Note: the PDK is modified. The flow below ran on IHP SG13G2 with a modified .lib file, in which the cells' delays, pin capacitances and power were randomly rescaled. The results are therefore not those of the original IHP SG13G2. The other PDK files (.lef, .gds, wire RC) are unchanged.

==> config.mk <==
export PLATFORM = ihp-sg13g2
export DESIGN_NAME = find_first_arb
export DESIGN_NICKNAME = d
export VERILOG_FILES = /design/src/rtl/find_first_arb_pkg.sv /design/src/rtl/find_first_arb_tree.sv /design/src/rtl/find_first_arb.sv
export SDC_FILE = /design/constraint.sdc
export NUM_CORES = 1
export LEC_CHECK = 0
export BUFFER_PORTS_ARGS = -buffer_cell sg13g2_buf_2
export CAP_MARGIN = 25
export CELL_PAD_IN_SITES_DETAIL_PLACEMENT = 1
export CELL_PAD_IN_SITES_GLOBAL_PLACEMENT = 1
export CORE_MARGIN = 18
export CORE_UTILIZATION = 28
export DETAILED_ROUTE_END_ITERATION = 16
export LIB_FILES = /design/modified/sg13g2_stdcell_typ_1p20V_25C.lib
export PLACE_DENSITY = 0.8
export SETUP_SLACK_MARGIN = 0.02
export SYNTH_ARGS = -nofsm -noshare
export SYNTH_HDL_FRONTEND = slang
export SYNTH_SLANG_ARGS = --single-unit
==> constraint.sdc <==
create_clock -name clk -period 0.85 [get_ports clk]
set_input_delay 0.17 -clock clk [delete_from_list [all_inputs] [get_ports clk]]
set_output_delay 0.17 -clock clk [all_outputs]
set_load 0.01 [all_outputs]
==> src/rtl/find_first_arb_pkg.sv <==
// Shared constants and sizing helper for the find-first arbiter and its tree.
package find_first_arb_pkg;

  localparam int PRIO_FIXED = 0;
  localparam int PRIO_RR    = 1;

  // Index width never drops below one bit, so N=1 still has a usable index port.
  function automatic int calc_logn(input int n);
    return (n <= 2) ? 1 : $clog2(n);
  endfunction

endpackage

==> src/rtl/find_first_arb_tree.sv <==
// Combinational find-first tree: pairwise reduction of lanes, carrying data and index per node.
module find_first_tree
  import find_first_arb_pkg::*;
#(
  parameter  int N       = 4,
  parameter  int DATAW   = 8,
  parameter  int REVERSE = 0,
  localparam int LOGN    = calc_logn(N)
) (
  input  logic [N-1:0]       valid_i,
  input  logic [N*DATAW-1:0] data_i,
  output logic               valid_o,
  output logic [DATAW-1:0]   data_o,
  output logic [LOGN-1:0]    index_o
);

  localparam int P = 1 << LOGN;

  genvar l, j;
  for (l = 0; l <= LOGN; l++) begin : g_lvl
    localparam int W = P >> l;
    logic [W-1:0]       v;
    logic [DATAW-1:0]   d  [W];
    logic [LOGN-1:0]    ix [W];

    for (j = 0; j < W; j++) begin : g_node
      if (l == 0) begin : g_leaf
        // Padding leaves past N are permanently invalid, so they can never win.
        if (j < N) begin : g_real
          assign v[j] = valid_i[j];
          assign d[j] = data_i[j*DATAW +: DATAW];
        end else begin : g_pad
          assign v[j] = 1'b0;
          assign d[j] = '0;
        end
        assign ix[j] = LOGN'(j);
      end else begin : g_join
        logic take_lo;
        if (REVERSE == 0) begin : g_lo_first
          assign take_lo = g_lvl[l-1].v[2*j];
        end else begin : g_hi_first
          assign take_lo = ~g_lvl[l-1].v[2*j+1];
        end
        assign v[j]  = g_lvl[l-1].v[2*j] | g_lvl[l-1].v[2*j+1];
        assign d[j]  = take_lo ? g_lvl[l-1].d[2*j]  : g_lvl[l-1].d[2*j+1];
        assign ix[j] = take_lo ? g_lvl[l-1].ix[2*j] : g_lvl[l-1].ix[2*j+1];
      end
    end
  end

  assign valid_o = g_lvl[LOGN].v[0];
  assign data_o  = g_lvl[LOGN].d[0];
  assign index_o = g_lvl[LOGN].ix[0];

endmodule

==> src/rtl/find_first_arb.sv <==
// Registered find-first arbiter: fixed or round-robin lane select, one elastic output slot.
module find_first_arb
  import find_first_arb_pkg::*;
#(
  parameter  int N       = 4,
  parameter  int DATAW   = 8,
  parameter  int REVERSE = 0,
  parameter  int RR      = PRIO_FIXED,
  localparam int LOGN    = calc_logn(N)
) (
  input  logic               clk,
  input  logic               reset_n,
  input  logic [N-1:0]       valid_in,
  input  logic [N*DATAW-1:0] data_in,
  output logic [N-1:0]       grant_out,
  output logic               valid_out,
  output logic [DATAW-1:0]   data_out,
  output logic [LOGN-1:0]    index_out,
  input  logic               ready_out
);

  logic             any;
  logic [LOGN-1:0]  sel_idx;
  logic [DATAW-1:0] sel_data;
  logic             can_load;
  logic             fire;

  logic             valid_q, valid_d;
  logic [DATAW-1:0] data_q,  data_d;
  logic [LOGN-1:0]  index_q, index_d;

  if (RR == PRIO_RR) begin : g_rr
    logic [LOGN-1:0]  ptr_q, ptr_d;
    logic [N-1:0]     mask;
    logic [N-1:0]     masked;
    logic             m_v, u_v;
    logic [DATAW-1:0] m_d, u_d;
    logic [LOGN-1:0]  m_i, u_i;

    always_comb begin
      mask = '0;
      for (int i = 0; i < N; i++) mask[i] = (i >= int'(ptr_q));
    end
    assign masked = valid_in & mask;

    // Masked search covers ptr..N-1; the unmasked one supplies the wrap-around winner.
    find_first_tree #(.N(N), .DATAW(DATAW), .REVERSE(0)) u_masked (
      .valid_i(masked), .data_i(data_in), .valid_o(m_v), .data_o(m_d), .index_o(m_i)
    );
    find_first_tree #(.N(N), .DATAW(DATAW), .REVERSE(0)) u_full (
      .valid_i(valid_in), .data_i(data_in), .valid_o(u_v), .data_o(u_d), .index_o(u_i)
    );

    assign any      = u_v;
    assign sel_idx  = m_v ? m_i : u_i;
    assign sel_data = m_v ? m_d : u_d;

    always_comb begin
      ptr_d = ptr_q;
      if (fire) ptr_d = (sel_idx == LOGN'(N-1)) ? '0 : sel_idx + LOGN'(1);
    end

    always_ff @(posedge clk or negedge reset_n) begin
      if (!reset_n) ptr_q <= '0;
      else          ptr_q <= ptr_d;
    end
  end else begin : g_fixed
    find_first_tree #(.N(N), .DATAW(DATAW), .REVERSE(REVERSE)) u_tree (
      .valid_i(valid_in), .data_i(data_in), .valid_o(any), .data_o(sel_data), .index_o(sel_idx)
    );
  end

  // Gating with reset_n keeps grants silent while the slot is held in reset.
  assign can_load = ~valid_q | ready_out;
  assign fire     = any & can_load & reset_n;

  always_comb begin
    grant_out = '0;
    for (int i = 0; i < N; i++) grant_out[i] = fire && (sel_idx == LOGN'(i));
  end

  always_comb begin
    valid_d = valid_q;
    data_d  = data_q;
    index_d = index_q;
    if (fire) begin
      valid_d = 1'b1;
      data_d  = sel_data;
      index_d = sel_idx;
    end else if (ready_out) begin
      valid_d = 1'b0;
    end
  end

  always_ff @(posedge clk or negedge reset_n) begin
    if (!reset_n) begin
      valid_q <= 1'b0;
      data_q  <= '0;
      index_q <= '0;
    end else begin
      valid_q <= valid_d;
      data_q  <= data_d;
      index_q <= index_d;
    end
  end

  assign valid_out = valid_q;
  assign data_out  = data_q;
  assign index_out = index_q;

endmodule

==> ihp-sg13g2_excerpts/config.mk <==
# Excerpt of ihp-sg13g2/config.mk
# The design's config.mk overrides what is set with ?=.
export DONT_USE_CELLS += \
sg13g2_lgcp_1 \
sg13g2_sighold \
sg13g2_slgcp_1 \
sg13g2_dfrbp_2
export CORE_MARGIN ?= 17.5
export PLACE_DENSITY ?= 0.65
export MIN_ROUTING_LAYER    ?= Metal2
export MAX_ROUTING_LAYER    ?= Metal5
==> ihp-sg13g2_excerpts/tech.lef <==
# Excerpt of ihp-sg13g2/lef/sg13g2_tech.lef
LAYER Metal1
  TYPE ROUTING ;
  DIRECTION HORIZONTAL ;
  PITCH 0.42 ;
  WIDTH 0.16 ;
END Metal1
LAYER Metal2
  TYPE ROUTING ;
  DIRECTION VERTICAL ;
  PITCH 0.48 ;
  WIDTH 0.20 ;
END Metal2
LAYER Metal3
  TYPE ROUTING ;
  DIRECTION HORIZONTAL ;
  PITCH 0.42 ;
  WIDTH 0.20 ;
END Metal3
LAYER Metal4
  TYPE ROUTING ;
  DIRECTION VERTICAL ;
  PITCH 0.48 ;
  WIDTH 0.20 ;
END Metal4
LAYER Metal5
  TYPE ROUTING ;
  DIRECTION HORIZONTAL ;
  PITCH 0.42 ;
  WIDTH 0.20 ;
END Metal5
# Excerpt of ihp-sg13g2/lef/sg13g2_stdcell.lef
SITE CoreSite
  CLASS CORE ;
  SIZE 0.48 BY 3.78 ;
END CoreSite
==> ihp-sg13g2_excerpts/setRC.tcl <==
# Excerpt of ihp-sg13g2/setRC.tcl
# kohm/um and pF/um, for estimates until the routed wires are extracted.
set_layer_rc -layer Metal2 -resistance 2.53519E-03 -capacitance 1.69121E-04
set_layer_rc -layer Metal3 -resistance 1.54329E-03 -capacitance 1.82832E-04
set_layer_rc -layer Metal4 -resistance 6.31424E-04 -capacitance 1.66454E-04
set_layer_rc -layer Metal5 -resistance 6.84051E-04 -capacitance 8.57431E-05
set_wire_rc -signal -resistance 2.07259E-03 -capacitance 1.73072E-04
set_wire_rc -clock -resistance 2.48603E-03 -capacitance 1.44812E-04
==> ihp-sg13g2_excerpts/modified/cells.lib <==
/* Modified .lib (not the original IHP SG13G2 values) */
/* Excerpt of the modified library that the flow read. Cells: for some kinds of gate, the type with
   the most total area after synthesis of the first run. It also covers part of the worst setup path
   after layout of the first run. Delay tables are given for some arcs of that path, cut to the rows
   and columns near its slews and loads. Further tables are examples, with their first few index
   points only. Everything else is left out. */
/* /design/modified/sg13g2_stdcell_typ_1p20V_25C.lib (modified) */
library (sg13g2_stdcell_typ_1p20V_25C) {
  delay_model : table_lookup;
  capacitive_load_unit (1,pf);
  leakage_power_unit : "1pW";
  time_unit : "1ns";
  voltage_unit : "1V";
  nom_voltage : 1.2;
  power_lut_template (POWER_7x7ds1) {
    variable_1 : input_transition_time;
    variable_2 : total_output_net_capacitance;
  }
  lu_table_template (TIMING_DELAY_7x7ds1) {
    variable_1 : input_net_transition;
    variable_2 : total_output_net_capacitance;
  }
  power_lut_template (passive_POWER_7x1ds1) {
    variable_1 : input_transition_time;
  }
  cell (sg13g2_a22oi_1) {
    area : 10.8486;
    cell_leakage_power : 152.752;
    pin (Y) {
      direction : "output";
      function : "!((A1*A2)+(B1*B2))";
      timing () {
        related_pin : "A1";
        timing_sense : negative_unate;
        timing_type : combinational;
        cell_rise (TIMING_DELAY_7x7ds1) {
          index_1 ("0.0186, 0.0966");
          index_2 ("0.001, 0.0234");
          values ( \
            "0.0427195, 0.146585", \
            "0.0648021, 0.172896" \
          );
        }
      }
      internal_power () {
        related_pin : "B2";
        rise_power (POWER_7x7ds1) {
          index_1 ("0.0186, 0.0966");
          index_2 ("0.001, 0.0234, 0.039");
          values ( \
            "0.00222541, 0.00243555, 0.0024254", \
            "0.00199767, 0.00224109, 0.00229305" \
          );
        }
      }
    }
    pin (A1) {
      direction : "input";
      capacitance : 0.0037864;
    }
    pin (A2) {
      direction : "input";
      capacitance : 0.00377674;
    }
    pin (B1) {
      direction : "input";
      capacitance : 0.0037062;
    }
    pin (B2) {
      direction : "input";
      capacitance : 0.00367878;
    }
  }
  cell (sg13g2_and4_1) {
    area : 14.5152;
    cell_leakage_power : 325.085;
    pin (X) {
      direction : "output";
      function : "(A*B*C*D)";
      timing () {
        related_pin : "C";
        timing_sense : positive_unate;
        timing_type : combinational;
        cell_rise (TIMING_DELAY_7x7ds1) {
          index_1 ("0.0186, 0.0966, 0.174");
          index_2 ("0.001, 0.0234");
          values ( \
            "0.109898, 0.177303", \
            "0.132828, 0.200466", \
            "0.150304, 0.218873" \
          );
        }
      }
    }
    pin (A) {
      direction : "input";
      capacitance : 0.00239347;
    }
    pin (B) {
      direction : "input";
      capacitance : 0.00252075;
    }
    pin (C) {
      direction : "input";
      capacitance : 0.0025161;
    }
    pin (D) {
      direction : "input";
      capacitance : 0.00252414;
    }
  }
  cell (sg13g2_buf_2) {
    area : 9.072;
    pin (X) {
      direction : "output";
      function : "A";
      timing () {
        related_pin : "A";
        timing_sense : positive_unate;
        timing_type : combinational;
        cell_rise (TIMING_DELAY_7x7ds1) {
          index_1 ("0.0186, 0.0966, 0.174");
          index_2 ("0.001, 0.0468");
          values ( \
            "0.0515828, 0.116106", \
            "0.0860277, 0.151545", \
            "0.108314, 0.175195" \
          );
        }
      }
    }
    pin (A) {
      direction : "input";
      capacitance : 0.00233114;
    }
  }
  cell (sg13g2_buf_8) {
    area : 23.5872;
    cell_leakage_power : 713.471;
    pin (X) {
      direction : "output";
      function : "A";
      internal_power () {
        related_pin : "A";
        rise_power (POWER_7x7ds1) {
          index_1 ("0.0186, 0.0966");
          index_2 ("0.001, 0.1872, 0.312");
          values ( \
            "0.0265723, 0.0296114, 0.0297651", \
            "0.0260489, 0.0281518, 0.0288789" \
          );
        }
      }
    }
    pin (A) {
      direction : "input";
      capacitance : 0.00762354;
    }
  }
  cell (sg13g2_dfrbpq_1) {
    area : 48.9888;
    cell_leakage_power : 689.197;
    pin (Q) {
      direction : "output";
      function : "IQ";
    }
    pin (CLK) {
      direction : "input";
      capacitance : 0.00249271;
      internal_power () {
        rise_power (passive_POWER_7x1ds1) {
          index_1 ("0.0186, 0.0966");
          values ( \
            "0.0107154, 0.0103407" \
          );
        }
      }
    }
    pin (D) {
      direction : "input";
      capacitance : 0.00127766;
    }
    pin (RESET_B) {
      direction : "input";
      capacitance : 0.00457799;
    }
    ff (IQ,IQN) {
      clear : "RESET_B'";
      clocked_on : "CLK";
      next_state : "D";
    }
  }
  cell (sg13g2_dfrbpq_2) {
    area : 50.8032;
    pin (Q) {
      direction : "output";
      function : "IQ";
      timing () {
        related_pin : "CLK";
        timing_sense : non_unate;
        timing_type : rising_edge;
        cell_fall (TIMING_DELAY_7x7ds1) {
          index_1 ("0.0186, 0.0966");
          index_2 ("0.001, 0.0468");
          values ( \
            "0.178472, 0.245211", \
            "0.218679, 0.285341" \
          );
        }
      }
    }
    pin (CLK) {
      direction : "input";
      capacitance : 0.00250115;
    }
    pin (D) {
      direction : "input";
      capacitance : 0.00128095;
    }
    pin (RESET_B) {
      direction : "input";
      capacitance : 0.00461765;
    }
    ff (IQ,IQN) {
      clear : "RESET_B'";
      clocked_on : "CLK";
      next_state : "D";
    }
  }
  cell (sg13g2_inv_1) {
    area : 5.4432;
    cell_leakage_power : 95.1348;
    pin (Y) {
      direction : "output";
      function : "!(A)";
      timing () {
        related_pin : "A";
        timing_sense : negative_unate;
        timing_type : combinational;
        cell_rise (TIMING_DELAY_7x7ds1) {
          index_1 ("0.0186, 0.0966, 0.174");
          index_2 ("0.001, 0.0234");
          values ( \
            "0.0255002, 0.105272", \
            "0.0493934, 0.15795", \
            "0.0613295, 0.199677" \
          );
        }
      }
    }
    pin (A) {
      direction : "input";
      capacitance : 0.00252336;
    }
  }
  cell (sg13g2_nand2b_1) {
    area : 9.072;
    cell_leakage_power : 163.345;
    pin (Y) {
      direction : "output";
      function : "!(!A_N*B)";
    }
    pin (A_N) {
      direction : "input";
      capacitance : 0.00286999;
    }
    pin (B) {
      direction : "input";
      capacitance : 0.00387247;
    }
  }
  cell (sg13g2_nand2b_2) {
    area : 14.5152;
    pin (Y) {
      direction : "output";
      function : "!(!A_N*B)";
      timing () {
        related_pin : "B";
        timing_sense : negative_unate;
        timing_type : combinational;
        cell_rise (TIMING_DELAY_7x7ds1) {
          index_1 ("0.0186, 0.0966");
          index_2 ("0.001, 0.0468, 0.078");
          values ( \
            "0.0244946, 0.104677, 0.157073", \
            "0.0467862, 0.156371, 0.210603" \
          );
        }
      }
    }
    pin (A_N) {
      direction : "input";
      capacitance : 0.00281559;
    }
    pin (B) {
      direction : "input";
      capacitance : 0.00718804;
    }
  }
  cell (sg13g2_nor2_1) {
    area : 7.2576;
    cell_leakage_power : 87.8989;
    pin (Y) {
      direction : "output";
      function : "!(A+B)";
      timing () {
        related_pin : "A";
        timing_sense : negative_unate;
        timing_type : combinational;
        cell_rise (TIMING_DELAY_7x7ds1) {
          index_1 ("0.0186, 0.0966, 0.174");
          index_2 ("0.001, 0.0234");
          values ( \
            "0.0474011, 0.195396", \
            "0.07414, 0.230565", \
            "0.0886688, 0.261251" \
          );
        }
      }
    }
    pin (A) {
      direction : "input";
      capacitance : 0.003588;
    }
    pin (B) {
      direction : "input";
      capacitance : 0.00344449;
    }
  }
  cell (sg13g2_o21ai_1) {
    area : 9.072;
    cell_leakage_power : 263.411;
    pin (Y) {
      direction : "output";
      function : "!((A1+A2)*B1)";
      timing () {
        related_pin : "A1";
        timing_sense : negative_unate;
        timing_type : combinational;
        cell_rise (TIMING_DELAY_7x7ds1) {
          index_1 ("0.0186, 0.0966");
          index_2 ("0.001, 0.0234");
          values ( \
            "0.0501311, 0.16772", \
            "0.0715112, 0.192024" \
          );
        }
      }
    }
    pin (A1) {
      direction : "input";
      capacitance : 0.00289953;
    }
    pin (A2) {
      direction : "input";
      capacitance : 0.00287292;
    }
    pin (B1) {
      direction : "input";
      capacitance : 0.00276028;
    }
  }
  cell (sg13g2_or2_1) {
    area : 9.072;
    cell_leakage_power : 236.684;
    pin (X) {
      direction : "output";
      function : "(A+B)";
      timing () {
        related_pin : "A";
        timing_sense : positive_unate;
        timing_type : combinational;
        cell_rise (TIMING_DELAY_7x7ds1) {
          index_1 ("0.0186, 0.0966, 0.174");
          index_2 ("0.001, 0.0234, 0.039");
          values ( \
            "0.0670764, 0.145586, 0.197271", \
            "0.111301, 0.190433, 0.242182", \
            "0.139821, 0.219988, 0.271688" \
          );
        }
      }
    }
    pin (A) {
      direction : "input";
      capacitance : 0.00244406;
    }
    pin (B) {
      direction : "input";
      capacitance : 0.00227415;
    }
  }
}
# results with the modified .lib
# The excerpt's cells in the synthesized netlist of the first run

Cells by type:

| cell             | number | area (um2) |
|---|---|---|
| dfrbpq_1         | 11     | 538.9 |
| a22oi_1          | 15     | 162.7 |
| buf_8            | 4      | 94.3 |
| inv_1            | 11     | 59.9 |
| nand2b_1         | 6      | 54.4 |
| nor2_1           | 7      | 50.8 |
| or2_1            | 4      | 36.3 |
| and4_1           | 1      | 14.5 |
| o21ai_1          | 1      | 9.1 |
| other types (11) | 28     | 295.7 |
| total            | 88     | 1316.7 |

# Slew, load and delay along the final worst setup path of the first run

Extracted parasitics: loads include the wires, and delays are computed at the effective capacitance, not at the whole load.

Kind: reg2out
Launch clock arrival: 0.1499 ns

Arcs:

| cell     | pins     | transitions  | input wire delay (ns) | slew at the input (ns) | fanout | load capacitance (pF) | arc delay (ns) | arrival at the output (ns) |
|---|---|---|---|---|---|---|---|---|
| dfrbpq_2 | CLK to Q | rise to fall | 0.0000                | 0.0539                 | 2      | 0.0111                | 0.2113         | 0.3612 |
| nand2b_2 | B to Y   | fall to rise | 0.0001                | 0.0326                 | 2      | 0.0198                | 0.0633         | 0.4246 |
| buf_2    | A to X   | rise to rise | 0.0002                | 0.0669                 | 2      | 0.0061                | 0.0802         | 0.5051 |
| buf_2    | A to X   | rise to rise | 0.0001                | 0.0243                 | 2      | 0.0096                | 0.0662         | 0.5713 |
| and4_1   | C to X   | rise to rise | 0.0001                | 0.0283                 | 1      | 0.0055                | 0.1263         | 0.6976 |
| buf_2    | A to X   | rise to rise | 0.0001                | 0.0391                 | 1      | 0.0140                | 0.0789         | 0.7767 |

Arrival: 0.7769 ns
Data required time: 0.6800 ns
Slack: -0.0969 ns

# results with the modified .lib
==> flow_results.xml, run 1 <==
<?xml version="1.0" encoding="UTF-8"?>
<metrics>
  <group name="cells_and_area">
    <metric name="highest_count_cells_in_the_layout_ignoring_fill_and_taps" unit="">sg13g2_buf_2 (69), sg13g2_buf_1 (16), sg13g2_a22oi_1 (15)</metric>
    <metric name="final_layout_size_suffix_gt1_share" unit="%">48.84</metric>
    <metric name="fin_cells" unit="">172</metric>
    <metric name="sequential_cell_area" unit="um2">540.7</metric>
    <metric name="antenna_cells" unit="">0</metric>
    <metric name="layout-area-overhead-vs-synth" unit="%">58.26</metric>
    <metric name="multi_input_area" unit="um2">649.6</metric>
    <metric name="final_cell_area" unit="um2">2085</metric>
    <metric name="fin_nets" unit="">212</metric>
    <metric name="fillCellCount" unit="">341</metric>
    <metric name="final_common_cell" unit="">sg13g2_buf_2</metric>
  </group>
  <group name="grt">
    <metric name="global_route.usage.metal4" unit="%">0</metric>
    <metric name="use_metal2" unit="%">17.21</metric>
    <metric name="vias_in_the_first_global_route" unit="">995</metric>
    <metric name="grt_max_degree" unit="">9</metric>
    <metric name="global_route_overflow" unit="">0</metric>
    <metric name="first_pass_grt_wire_length" unit="um">6904</metric>
    <metric name="globalRoutemetal3Util" unit="%">8.043</metric>
    <metric name="grtUsageTotal" unit="%">6.010</metric>
    <metric name="globalRoute.busiestLayer" unit="">Metal2</metric>
    <metric name="antenna_violations_before_repair" unit="">0</metric>
  </group>
  <group name="floorplanning">
    <metric name="die-height" unit="um">104.6</metric>
    <metric name="ios" unit="">54</metric>
    <metric name="die_width" unit="um">104.6</metric>
    <metric name="floorplan.rows" unit="">17</metric>
    <metric name="n_tap_cell" unit="">0</metric>
    <metric name="core-area" unit="um2">4380</metric>
    <metric name="start_util" unit="%">30.07</metric>
    <metric name="floorplan.die_area" unit="um2">10940</metric>
  </group>
  <group name="sta">
    <metric name="worstMarginPinSlew" unit="ns">0.1859</metric>
    <metric name="fin_crit_sh" unit="%">111.4</metric>
    <metric name="fin_setup_tns" unit="ns">-1.088</metric>
    <metric name="max_freq" unit="GHz">1.056</metric>
    <metric name="postLayoutSetupSlackWorst" unit="ns">-0.09686</metric>
    <metric name="max-slew-margin-rel" unit="%">92.58</metric>
    <metric name="finalSetupViolCount" unit="">15</metric>
    <metric name="rsz_0062_raised_after_global_routing" unit="">true</metric>
    <metric name="fin_worst_skew" unit="ns">0.002189</metric>
    <metric name="final-max-slew-violation-count" unit="">0</metric>
    <metric name="pins_over_their_fanout_limit" unit="">0</metric>
    <metric name="final_period_minus_worst_setup_slack" unit="ns">0.9469</metric>
    <metric name="finalHoldViolations" unit="">0</metric>
  </group>
  <group name="cts">
    <metric name="clk_pin_slew" unit="ns">0.05</metric>
    <metric name="cts_root_buf" unit="">sg13g2_buf_2</metric>
    <metric name="cts.hold.buffers_added" unit="">0</metric>
    <metric name="ctsLongestPathBuffers" unit="">2</metric>
    <metric name="cts_inserted_buffers" unit="">3</metric>
    <metric name="clock_latency_at_the_later_pin_of_the_worst_skew_pair" unit="ns">0.15</metric>
    <metric name="cts_tree" unit="">built</metric>
    <metric name="number_of_sinks_on_the_clock_net" unit="">11</metric>
    <metric name="clock_tree.htree_level_count" unit="">1</metric>
  </group>
  <group name="place">
    <metric name="detailed_place_hpwl" unit="um">3769</metric>
    <metric name="dpl_cell_area" unit="um2">1885</metric>
    <metric name="place_inst" unit="">159</metric>
    <metric name="post-place-ws" unit="ns">-0.09207</metric>
    <metric name="place_congestion" unit="">0.4971</metric>
    <metric name="io_buffers" unit="">53</metric>
  </group>
  <group name="synth">
    <metric name="synth_sequential_area_ratio" unit="%">40.93</metric>
    <metric name="synth.distinct_cells" unit="">20</metric>
    <metric name="yosys_warnings" unit="">1</metric>
    <metric name="synth_largest_type_area_fraction" unit="%">40.93</metric>
    <metric name="synth_top_area_cell" unit="">sg13g2_dfrbpq_1</metric>
    <metric name="synth-seq-cells" unit="">11</metric>
    <metric name="postSynthCellCount" unit="">88</metric>
    <metric name="syn-num-nets" unit="">127</metric>
    <metric name="synth_area_per_cell" unit="um2">14.97</metric>
    <metric name="synthesis.area" unit="um2">1317</metric>
    <metric name="netlist_top_cells_area" unit="">sg13g2_dfrbpq_1 (41%), sg13g2_a22oi_1 (12%), sg13g2_buf_8 (7.2%)</metric>
  </group>
  <group name="power">
    <metric name="leakage" unit="nW">172.0</metric>
    <metric name="power.ir.vdd_worst" unit="mV">0.9500</metric>
    <metric name="power_density" unit="nW/um2">616.6</metric>
    <metric name="post-layout-total-power" unit="W">0.001286</metric>
  </group>
  <group name="status">
    <metric name="failed_checks" unit="">setup timing</metric>
    <metric name="run_status" unit="">finished, violations left</metric>
  </group>
  <group name="routing">
    <metric name="initial_drt_markers" unit="">80</metric>
    <metric name="detail_route.wirelength" unit="um">4788</metric>
    <metric name="detail_route.wl_per_cell" unit="um">27.84</metric>
    <metric name="detail-route-antenna-nets" unit="">0</metric>
    <metric name="drt-pass1-iter-count" unit="">4</metric>
    <metric name="detail_route.vias_per_cell" unit="">5.535</metric>
    <metric name="drt_drc" unit="">0</metric>
    <metric name="num_vias" unit="">952</metric>
  </group>
  <group name="critical_path">
    <metric name="crit_start" unit="">valid_out$_DFFE_PN0P_</metric>
    <metric name="r2r_slack" unit="ns">-0.1</metric>
    <metric name="worstPathBufferInverterCount" unit="">3</metric>
    <metric name="worst-path-stages" unit="">5</metric>
    <metric name="start_kind" unit="">flip-flop</metric>
    <metric name="critical_path.reg2reg.endpoint" unit="">data_out[5]$_DFFE_PN0P_</metric>
    <metric name="crit_path_end_kind" unit="">output port</metric>
    <metric name="worstRegToRegCells" unit="">8</metric>
    <metric name="cp_max_fo" unit="">2</metric>
    <metric name="worstSetupPathType" unit="">flip-flop to output port</metric>
    <metric name="timing.critical_path.max_delay_family" unit="">buffers and inverters</metric>
    <metric name="endpoint" unit="">grant_out[3]</metric>
    <metric name="crit_slowest_cell" unit="">sg13g2_dfrbpq_2</metric>
    <metric name="r2r_start" unit="">valid_out$_DFFE_PN0P_</metric>
    <metric name="timing.critical_path.mode_cell" unit="">sg13g2_buf_2</metric>
    <metric name="cp.required" unit="ns">0.68</metric>
    <metric name="worst_path_largest_cell_delay" unit="ns">0.21</metric>
    <metric name="cp_data_arrival_time" unit="ns">0.78</metric>
    <metric name="path_cells" unit="">nand2b_2 &gt; buf_2 &gt; buf_2 &gt; and4_1 &gt; buf_2</metric>
  </group>
  <group name="run">
    <metric name="drv.max_cap_violation_count" unit="">0</metric>
  </group>
  <group name="min_path">
    <metric name="worst_hold_path_type" unit="">primary input to flip-flop</metric>
  </group>
</metrics>
-- synthesized netlist by cell type (all sizes together) --
master and n:
a22oi 15, nor3 3, a221oi 5, buf 6, dfrbpq 11, nor2 7, inv 11, a21oi 4
nand2 5, o21ai 1, nor2b 2, or2 4, and2 1, or4 1, nand2b 6, a21o 4
nand3 1, and4 1
-- worst reg2reg max path, delay by kind of cell, from the launching register on --
| family | cells | stage delay, ns |
|---|---|---|
| buffers and inverters | 5 | 0.40 |
| DFF | 1 | 0.21 |
| AOI/OAI and AO/OA | 1 | 0.07 |
| and+or+nand+nor | 2 | 0.13 |
-- worst min path at each step --
stage / from / endpoint / slack [ns] / cells past startpoint
final: data_in[20] / data_out[4]$_DFFE_PN0P_ / 0.19 / 3
after CTS: data_in[20] / data_out[4]$_DFFE_PN0P_ / 0.18 / 3
after global placement: index_out[1]$_DFFE_PN0P_ / index_out[1]$_DFFE_PN0P_ / 0.29 / 2
after global routing: data_in[20] / data_out[4]$_DFFE_PN0P_ / 0.18 / 3
after floorplan: reset_n / data_out[0]$_DFFE_PN0P_ / 0.27 / 0
after detailed placement: index_out[1]$_DFFE_PN0P_ / index_out[1]$_DFFE_PN0P_ / 0.30 / 2
-- power breakdown --
group	internal (W)	switching (W)
Clock	0.0000530	0.0000998
Combinational	0.000149	0.000193
Sequential	0.000763	0.0000274
-- final cells by class --
class / instances / area share, %
Clock buffer: 3 / 1.305
Multi-Input combinational cell: 60 / 31.16
Timing Repair Buffer: 86 / 38.38
Inverter: 11 / 2.959
Sequential cell: 11 / 25.94
Clock inverter: 1 / 0.2611
-- per-stage QoR --
stage	utilization (%)	hold slack (ns)
floorplan	-	0.2738
global placement	43.04	0.2927
detailed placement	43.04	0.3027
finish	47.60	0.1880
global route	47.60	0.1825
CTS	46.02	0.1814
-- repair_timing --
| action | CTS | global route |
|---|---|---|
| resized for setup | 12 | 8 |
| pin swaps | 5 | 2 |
| setup endpoints to repair | 12 | 15 |
| setup buffers | 6 | 3 |
-- per-layer routing --
| layer | part of all wire (%) | routed length [um] |
|---|---|---|
| Metal4 | 3.3 | 156 |
| Metal2 | 59 | 2845 |
| Metal5 | 0 | 0 |
| Metal3 | 37 | 1786 |
-- registers in the layout, indices dropped and copies added, names as in the netlist --
register	count
index_out	2
data_out	8
valid_out	1
-- cell families after synthesis --
family | share of synthesized area, %
buffers and inverters | 12.82
AOI/OAI and AO/OA | 25.17
DFF | 40.93
and+or+nand+nor | 21.08
No activity file was read; power rests on OpenSTA's default activity.
==> inputs of run 2 (changes only) <==
CORE_UTILIZATION = 32   (was 28)
PLACE_DENSITY = 0.83   (was 0.8)
SYNTH_HIERARCHICAL = 1   (was not set)
clock period = 1.06 ns   (was 0.85 ns; I/O delays follow)
# results with the modified .lib
==> run 2 against run 1 <==
Net effect: the run still ends with setup timing unresolved; power shrank 21%; global-route usage shrank 0.49 points; count of clock-buffer cells in the layout is the same; critical endpoint unchanged.
==> flow_results.xml, run 2 <==
<?xml version="1.0" encoding="UTF-8"?>
<metrics>
  <group name="status">
    <metric name="run_status" unit="">finished, violations left</metric>
    <metric name="failed_checks" unit="">setup timing</metric>
  </group>
  <group name="sta">
    <metric name="worstMarginPinSlew" unit="ns">0.2007</metric>
    <metric name="final_period_minus_worst_setup_slack" unit="ns">1.082</metric>
    <metric name="finalHoldViolations" unit="">0</metric>
    <metric name="max-slew-margin-rel" unit="%">92.00</metric>
    <metric name="rsz_0062_raised_after_global_routing" unit="">true</metric>
    <metric name="final-max-slew-violation-count" unit="">0</metric>
    <metric name="max_freq" unit="GHz">0.9241</metric>
    <metric name="fin_worst_skew" unit="ns">0.0002273</metric>
    <metric name="fin_crit_sh" unit="%">102.1</metric>
    <metric name="pins_over_their_fanout_limit" unit="">0</metric>
    <metric name="finalSetupViolCount" unit="">4</metric>
    <metric name="postLayoutSetupSlackWorst" unit="ns">-0.02212</metric>
  </group>
  <group name="cts">
    <metric name="clock_latency_at_the_later_pin_of_the_worst_skew_pair" unit="ns">0.15</metric>
    <metric name="number_of_sinks_on_the_clock_net" unit="">11</metric>
    <metric name="ctsLongestPathBuffers" unit="">2</metric>
    <metric name="cts.hold.buffers_added" unit="">0</metric>
    <metric name="clk_pin_slew" unit="ns">0.05</metric>
    <metric name="cts_tree" unit="">built</metric>
    <metric name="cts_inserted_buffers" unit="">3</metric>
    <metric name="clock_tree.htree_level_count" unit="">1</metric>
    <metric name="cts_root_buf" unit="">sg13g2_buf_2</metric>
  </group>
  <group name="power">
    <metric name="leakage" unit="nW">173.5</metric>
    <metric name="power.internal" unit="W">0.0007872</metric>
    <metric name="power_frac_seq" unit="%">63.5</metric>
    <metric name="power_density" unit="nW/um2">508.7</metric>
    <metric name="netSwitchingPower" unit="W">0.0002335</metric>
    <metric name="power.ir.vdd_worst" unit="mV">1.810</metric>
    <metric name="clockPowerShare" unit="%">11.8</metric>
    <metric name="power.share.combinational" unit="%">24.7</metric>
    <metric name="power.switching_fraction" unit="%">22.87</metric>
  </group>
  <group name="cells_and_area">
    <metric name="sequential_cell_area" unit="um2">538.9</metric>
    <metric name="fillCellCount" unit="">304</metric>
    <metric name="final_common_cell" unit="">sg13g2_buf_2</metric>
    <metric name="layout-area-overhead-vs-synth" unit="%">46.10</metric>
    <metric name="final_layout_size_suffix_gt1_share" unit="%">45.27</metric>
    <metric name="multi_input_area" unit="um2">718.5</metric>
    <metric name="antenna_cells" unit="">0</metric>
    <metric name="number_of_flip_flops_in_the_largest_register" unit="">8</metric>
    <metric name="fin_nets" unit="">188</metric>
    <metric name="layout.core_utilization" unit="%">48.19</metric>
    <metric name="final_cell_area" unit="um2">2007</metric>
    <metric name="highest_count_cells_in_the_layout_ignoring_fill_and_taps" unit="">sg13g2_buf_2 (52), sg13g2_nand2b_1 (16), sg13g2_o21ai_1 (16)</metric>
  </group>
  <group name="grt">
    <metric name="first_pass_grt_wire_length" unit="um">6156</metric>
    <metric name="grt_max_degree" unit="">9</metric>
    <metric name="grtUsageTotal" unit="%">5.518</metric>
    <metric name="vias_in_the_first_global_route" unit="">887</metric>
    <metric name="global_route_overflow" unit="">0</metric>
    <metric name="antenna_violations_before_repair" unit="">0</metric>
  </group>
  <group name="routing">
    <metric name="initial_drt_markers" unit="">34</metric>
    <metric name="detail_route.vias_per_cell" unit="">5.291</metric>
    <metric name="detail_route.wirelength" unit="um">4193</metric>
    <metric name="detail_route.wl_per_cell" unit="um">28.33</metric>
    <metric name="drt_drc" unit="">0</metric>
    <metric name="drt-pass1-iter-count" unit="">4</metric>
    <metric name="detail-route-antenna-nets" unit="">0</metric>
    <metric name="num_vias" unit="">783</metric>
  </group>
  <group name="synth">
    <metric name="synth_largest_type_area_fraction" unit="%">39.23</metric>
    <metric name="synthesis.area" unit="um2">1374</metric>
    <metric name="synth.distinct_cells" unit="">16</metric>
    <metric name="post_synth_most_frequent_cells" unit="">sg13g2_nand2b_1 (16), sg13g2_o21ai_1 (16), sg13g2_dfrbpq_1 (11)</metric>
    <metric name="synth_sequential_area_ratio" unit="%">39.23</metric>
    <metric name="synth-seq-cells" unit="">11</metric>
    <metric name="synth_flop_cell" unit="">sg13g2_dfrbpq_1</metric>
    <metric name="synth_top_area_cell" unit="">sg13g2_dfrbpq_1</metric>
    <metric name="postSynthCellCount" unit="">81</metric>
    <metric name="yosys_warnings" unit="">4</metric>
    <metric name="syn-num-nets" unit="">120</metric>
    <metric name="synth_area_per_cell" unit="um2">16.96</metric>
    <metric name="netlist_top_cells_area" unit="">sg13g2_dfrbpq_1 (39%), sg13g2_mux2_1 (13%), sg13g2_nand2b_1 (11%)</metric>
  </group>
  <group name="critical_path">
    <metric name="worstSetupPathType" unit="">primary input to output port</metric>
    <metric name="cp_max_fo" unit="">5</metric>
    <metric name="crit_path_end_kind" unit="">output port</metric>
    <metric name="r2r_slack" unit="ns">0.27</metric>
    <metric name="cp.required" unit="ns">0.85</metric>
    <metric name="worst_path_largest_cell_delay" unit="ns">0.25</metric>
    <metric name="cp_data_arrival_time" unit="ns">0.87</metric>
    <metric name="path_cells" unit="">buf_16 &gt; or4_1 &gt; nand2_2 &gt; nand2b_2 &gt; nor3_2 &gt; buf_2</metric>
    <metric name="crit_slowest_cell" unit="">sg13g2_or4_1</metric>
    <metric name="start_kind" unit="">primary input</metric>
  </group>
  <group name="floorplanning">
    <metric name="n_tap_cell" unit="">0</metric>
    <metric name="floorplan.rows" unit="">17</metric>
    <metric name="die-height" unit="um">101.5</metric>
    <metric name="start_util" unit="%">32.98</metric>
    <metric name="ios" unit="">54</metric>
    <metric name="floorplan.die_area" unit="um2">10310</metric>
    <metric name="core-area" unit="um2">4164</metric>
    <metric name="die_width" unit="um">101.5</metric>
  </group>
  <group name="place">
    <metric name="dpl_cell_area" unit="um2">1842</metric>
    <metric name="io_buffers" unit="">53</metric>
    <metric name="place_congestion" unit="">0.5631</metric>
    <metric name="detailed_place_hpwl" unit="um">3508</metric>
  </group>
  <group name="run">
    <metric name="drv.max_cap_violation_count" unit="">0</metric>
  </group>
  <group name="min_path">
    <metric name="worst_hold_path_type" unit="">primary input to async pin</metric>
  </group>
</metrics>
-- run 2: worst paths after layout --
path                                               from                  endpoint  cells after the start
worst max-delay path                        valid_in[3]              grant_out[3]                      6
worst min-delay path                            reset_n     valid_out$_DFFE_PN0P_                      1
worst max register to register    valid_out$_DFFE_PN0P_  index_out[0]$_DFFE_PN0P_                      4
worst min register to register  data_out[0]$_DFFE_PN0P_   data_out[0]$_DFFE_PN0P_                      1
max in group asynchronous                       reset_n   data_out[5]$_DFFE_PN0P_                      2
min in group clk                data_out[0]$_DFFE_PN0P_   data_out[0]$_DFFE_PN0P_                      1
-- run 2: cell families after synthesis --
family	share of synthesized area, %
flops	39.23
buf+inv	10.57
simple gates	20.48
compound gates	16.51
mux	13.21
-- run 2: through the flow --
step	setup TNS (ns)	cells	total power (W)	hold WS, ns	worst slack [ns]
2_1_floorplan	-0.1085	81	0.0007757	0.3158	-0.02095
3_3_place_gp	-0.06260	142	0.0008782	0.3035	-0.01750
3_5_place_dp	-0.6568	142	0.0008923	0.3069	-0.06564
4_1_cts	-0.09072	147	0.001022	0.2669	-0.02921
5_1_grt	-0.2149	148	0.001077	0.2651	-0.06317
6_report	-0.06440	148	0.001021	0.2746	-0.02212
-- run 2: area by class of cell --
cell class	instances	area share [%]
timing repair buffer	67	34.90
clock buffer	3	1.356
clock inverter	1	0.2712
multi-input combinational	63	35.80
sequential	11	26.85
inverter	3	0.8137
-- run 2: routing by layer --
layer | share of wire, % | global-route usage [%] | vias to the layer above | wire length (um)
Metal4 | 1.1 | 0 | 0 | 45
Metal1 | - | - | 423 | -
Metal2 | 57 | 14.51 | 352 | 2395
Metal3 | 42 | 8.396 | 8 | 1752
Metal5 | 0 | 0 | - | 0
-- run 2: timing repair --
| action | in CTS | in global routing |
|---|---|---|
| setup buffers | 1 | 1 |
| pin swaps | 3 | 2 |
| cloned | 0 | 0 |
| gates resized for setup | 3 | 3 |
| endpoints found under the setup margin | 4 | 8 |
-- run 2: worst max-delay path, delay by kind of cell --
| family | cells | cell delay (ns) |
|---|---|---|
| AND/OR/NAND/NOR | 4 | 0.52 |
| buffers and inverters | 2 | 0.13 |
-- run 2: power by group through the flow --
stage / combinational [W] / clock [W] / sequential (W)
after detailed placement: 0.000236 / 0 / 0.000656
after floorplan: 0.000111 / 0 / 0.000665
final: 0.000252 / 0.000120 / 0.000648
after global routing: 0.000279 / 0.000143 / 0.000655
after CTS: 0.000243 / 0.000128 / 0.000650
after global placement: 0.000224 / 0 / 0.000654
==> inputs of run 3 (changes only) <==
REMOVE_ABC_BUFFERS = 1   (was not set)
# results with the modified .lib
==> run 3 against run 2 <==
Net effect: the run still ends with setup timing unresolved; largest cell class unchanged; sequential cell count did not move; setup slack improved by 0.0042 ns; routed wire length fell by 6.8%; clock power fell by 4%; final area fell by 3.9%.
==> flow_results.xml, run 3 (same netlist as run 2, synthesis figures left out) <==
<?xml version="1.0" encoding="UTF-8"?>
<metrics>
  <group name="floorplanning">
    <metric name="n_tap_cell" unit="">0</metric>
    <metric name="die-height" unit="um">101.5</metric>
    <metric name="core-area" unit="um2">4164</metric>
    <metric name="die_width" unit="um">101.5</metric>
    <metric name="floorplan.die_area" unit="um2">10310</metric>
    <metric name="floorplan.rows" unit="">17</metric>
    <metric name="start_util" unit="%">32.98</metric>
    <metric name="ios" unit="">54</metric>
  </group>
  <group name="place">
    <metric name="place_inst" unit="">143</metric>
    <metric name="io_buffers" unit="">53</metric>
    <metric name="place_congestion" unit="">0.5130</metric>
    <metric name="detailed_place_hpwl" unit="um">3393</metric>
  </group>
  <group name="sta">
    <metric name="fin_setup_tns" unit="ns">-0.04187</metric>
    <metric name="max_freq" unit="GHz">0.9277</metric>
    <metric name="pins_over_their_fanout_limit" unit="">0</metric>
    <metric name="fin_crit_sh" unit="%">101.7</metric>
    <metric name="finalSetupViolCount" unit="">4</metric>
    <metric name="max-slew-margin-rel" unit="%">89.59</metric>
    <metric name="final-max-slew-violation-count" unit="">0</metric>
    <metric name="postLayoutSetupSlackWorst" unit="ns">-0.01797</metric>
    <metric name="rsz_0062_raised_after_global_routing" unit="">true</metric>
    <metric name="worstMarginPinSlew" unit="ns">0.2610</metric>
    <metric name="fin_hold_ws" unit="ns">0.2669</metric>
    <metric name="final_period_minus_worst_setup_slack" unit="ns">1.078</metric>
    <metric name="finalHoldViolations" unit="">0</metric>
    <metric name="fin_worst_skew" unit="ns">0.002937</metric>
  </group>
  <group name="power">
    <metric name="leakage" unit="nW">175.2</metric>
    <metric name="power.ir.vdd_worst" unit="mV">0.9437</metric>
    <metric name="post-layout-total-power" unit="W">0.0009958</metric>
    <metric name="power_density" unit="nW/um2">516.3</metric>
  </group>
  <group name="cts">
    <metric name="ctsLongestPathBuffers" unit="">2</metric>
    <metric name="clk_pin_slew" unit="ns">0.05</metric>
    <metric name="clock_latency_at_the_later_pin_of_the_worst_skew_pair" unit="ns">0.15</metric>
    <metric name="clock_tree.htree_level_count" unit="">1</metric>
    <metric name="cts.hold.buffers_added" unit="">0</metric>
    <metric name="cts_root_buf" unit="">sg13g2_buf_2</metric>
    <metric name="cts_tree" unit="">built</metric>
    <metric name="number_of_sinks_on_the_clock_net" unit="">11</metric>
    <metric name="cts_inserted_buffers" unit="">3</metric>
  </group>
  <group name="cells_and_area">
    <metric name="number_of_flip_flops_in_the_largest_register" unit="">8</metric>
    <metric name="antenna_cells" unit="">0</metric>
    <metric name="final_layout_size_suffix_gt1_share" unit="%">44.59</metric>
    <metric name="final_common_cell" unit="">sg13g2_buf_2</metric>
    <metric name="highest_count_cells_in_the_layout_ignoring_fill_and_taps" unit="">sg13g2_buf_2 (55), sg13g2_nand2b_1 (16), sg13g2_o21ai_1 (16)</metric>
    <metric name="fin_nets" unit="">188</metric>
    <metric name="layout-area-overhead-vs-synth" unit="%">40.42</metric>
    <metric name="fin_cells" unit="">148</metric>
    <metric name="fillCellCount" unit="">312</metric>
  </group>
  <group name="grt">
    <metric name="vias_in_the_first_global_route" unit="">862</metric>
    <metric name="grt_max_degree" unit="">9</metric>
    <metric name="first_pass_grt_wire_length" unit="um">5875</metric>
    <metric name="antenna_violations_before_repair" unit="">0</metric>
    <metric name="grtUsageTotal" unit="%">5.278</metric>
    <metric name="global_route_overflow" unit="">0</metric>
  </group>
  <group name="min_path">
    <metric name="worst_hold_path_type" unit="">primary input to async pin</metric>
  </group>
  <group name="critical_path">
    <metric name="cp_data_arrival_time" unit="ns">0.87</metric>
    <metric name="cp.required" unit="ns">0.85</metric>
    <metric name="worstSetupPathType" unit="">primary input to output port</metric>
    <metric name="crit_path_end_kind" unit="">output port</metric>
    <metric name="r2r_slack" unit="ns">0.20</metric>
    <metric name="cp_max_fo" unit="">5</metric>
    <metric name="start_kind" unit="">primary input</metric>
  </group>
  <group name="routing">
    <metric name="num_vias" unit="">745</metric>
    <metric name="initial_drt_markers" unit="">48</metric>
    <metric name="detail_route.wl_per_cell" unit="um">26.41</metric>
    <metric name="drt-pass1-iter-count" unit="">3</metric>
    <metric name="detail_route.wirelength" unit="um">3909</metric>
    <metric name="drt_drc" unit="">0</metric>
    <metric name="detail_route.vias_per_cell" unit="">5.034</metric>
    <metric name="detail-route-antenna-nets" unit="">0</metric>
  </group>
  <group name="status">
    <metric name="run_status" unit="">finished, violations left</metric>
    <metric name="failed_checks" unit="">setup timing</metric>
  </group>
  <group name="run">
    <metric name="drv.max_cap_violation_count" unit="">0</metric>
  </group>
</metrics>
run 3: changes by cell type in the layout (fill, tap and decap cells not counted):
cell / change
sg13g2_buf_16: -1
sg13g2_buf_2: +3
sg13g2_buf_8: -2
sg13g2_inv_1: -1
sg13g2_inv_2: +1
sg13g2_nor3_1: +2
sg13g2_nor3_2: -2
run 3: routing by layer:
layer / up-vias / wire (um) / global-route usage [%] / share of wire, %
Metal1: 422 / - / - / -
Metal2: 321 / 2397 / 15.22 / 61
Metal3: 2 / 1494 / 7.054 / 38
Metal4: 0 / 18 / 0 / 0.46
Metal5: - / 0 / 0 / 0
run 3: cell type report:
type                       count  area, um2  area share [%]
multi-input combinational     63      704.0           36.50
timing repair buffer          67      635.0           32.93
sequential                    11      538.9           27.94
clock buffer                   3      27.22           1.411
inverter                       3      18.14          0.9407
clock inverter                 1      5.443          0.2822
run 3: where the power goes:
group / switching, W / internal [W]
clock: 0.0000725 / 0.0000423
combinational: 0.000122 / 0.000114
sequential: 0.0000233 / 0.000622
run 3: worst max-delay path, stage by stage:
cell and delay (ns):
sg13g2_buf_2 0.05, sg13g2_or4_1 0.10, sg13g2_nand2_2 0.06, sg13g2_nand2b_2 0.19
sg13g2_nor3_1 0.13, sg13g2_buf_2 0.11
run 3: path summary, 6_finish.rpt:
| path | startpoint | end | cells past startpoint |
|---|---|---|---|
| setup / recovery | valid_in[2] | grant_out[2] | 6 |
| max in group asynchronous | reset_n | data_out[2]$_DFFE_PN0P_ | 2 |
| setup reg to reg | valid_out$_DFFE_PN0P_ | data_out[0]$_DFFE_PN0P_ | 3 |
| hold / removal | reset_n | index_out[1]$_DFFE_PN0P_ | 1 |
| min in group clk | index_out[0]$_DFFE_PN0P_ | index_out[0]$_DFFE_PN0P_ | 1 |
| hold reg to reg | index_out[0]$_DFFE_PN0P_ | index_out[0]$_DFFE_PN0P_ | 1 |
run 3: repair_timing:
action                     CTS  global route
setup buffers                0             1
pin swaps                    0             1
gates resized for setup      0             6
setup endpoints to repair    4             4
run 3: through the flow:
stage / setup WS, ns / util [%] / cell area (um2)
2_1_floorplan: 0.08248 / - / 1245
3_3_place_gp: 0.006040 / 43.75 / 1822
3_5_place_dp: -0.006925 / 43.75 / 1822
4_1_cts: -0.002766 / 44.53 / 1854
5_1_grt: -0.05551 / 46.32 / 1929
6_report: -0.01797 / 46.32 / 1929
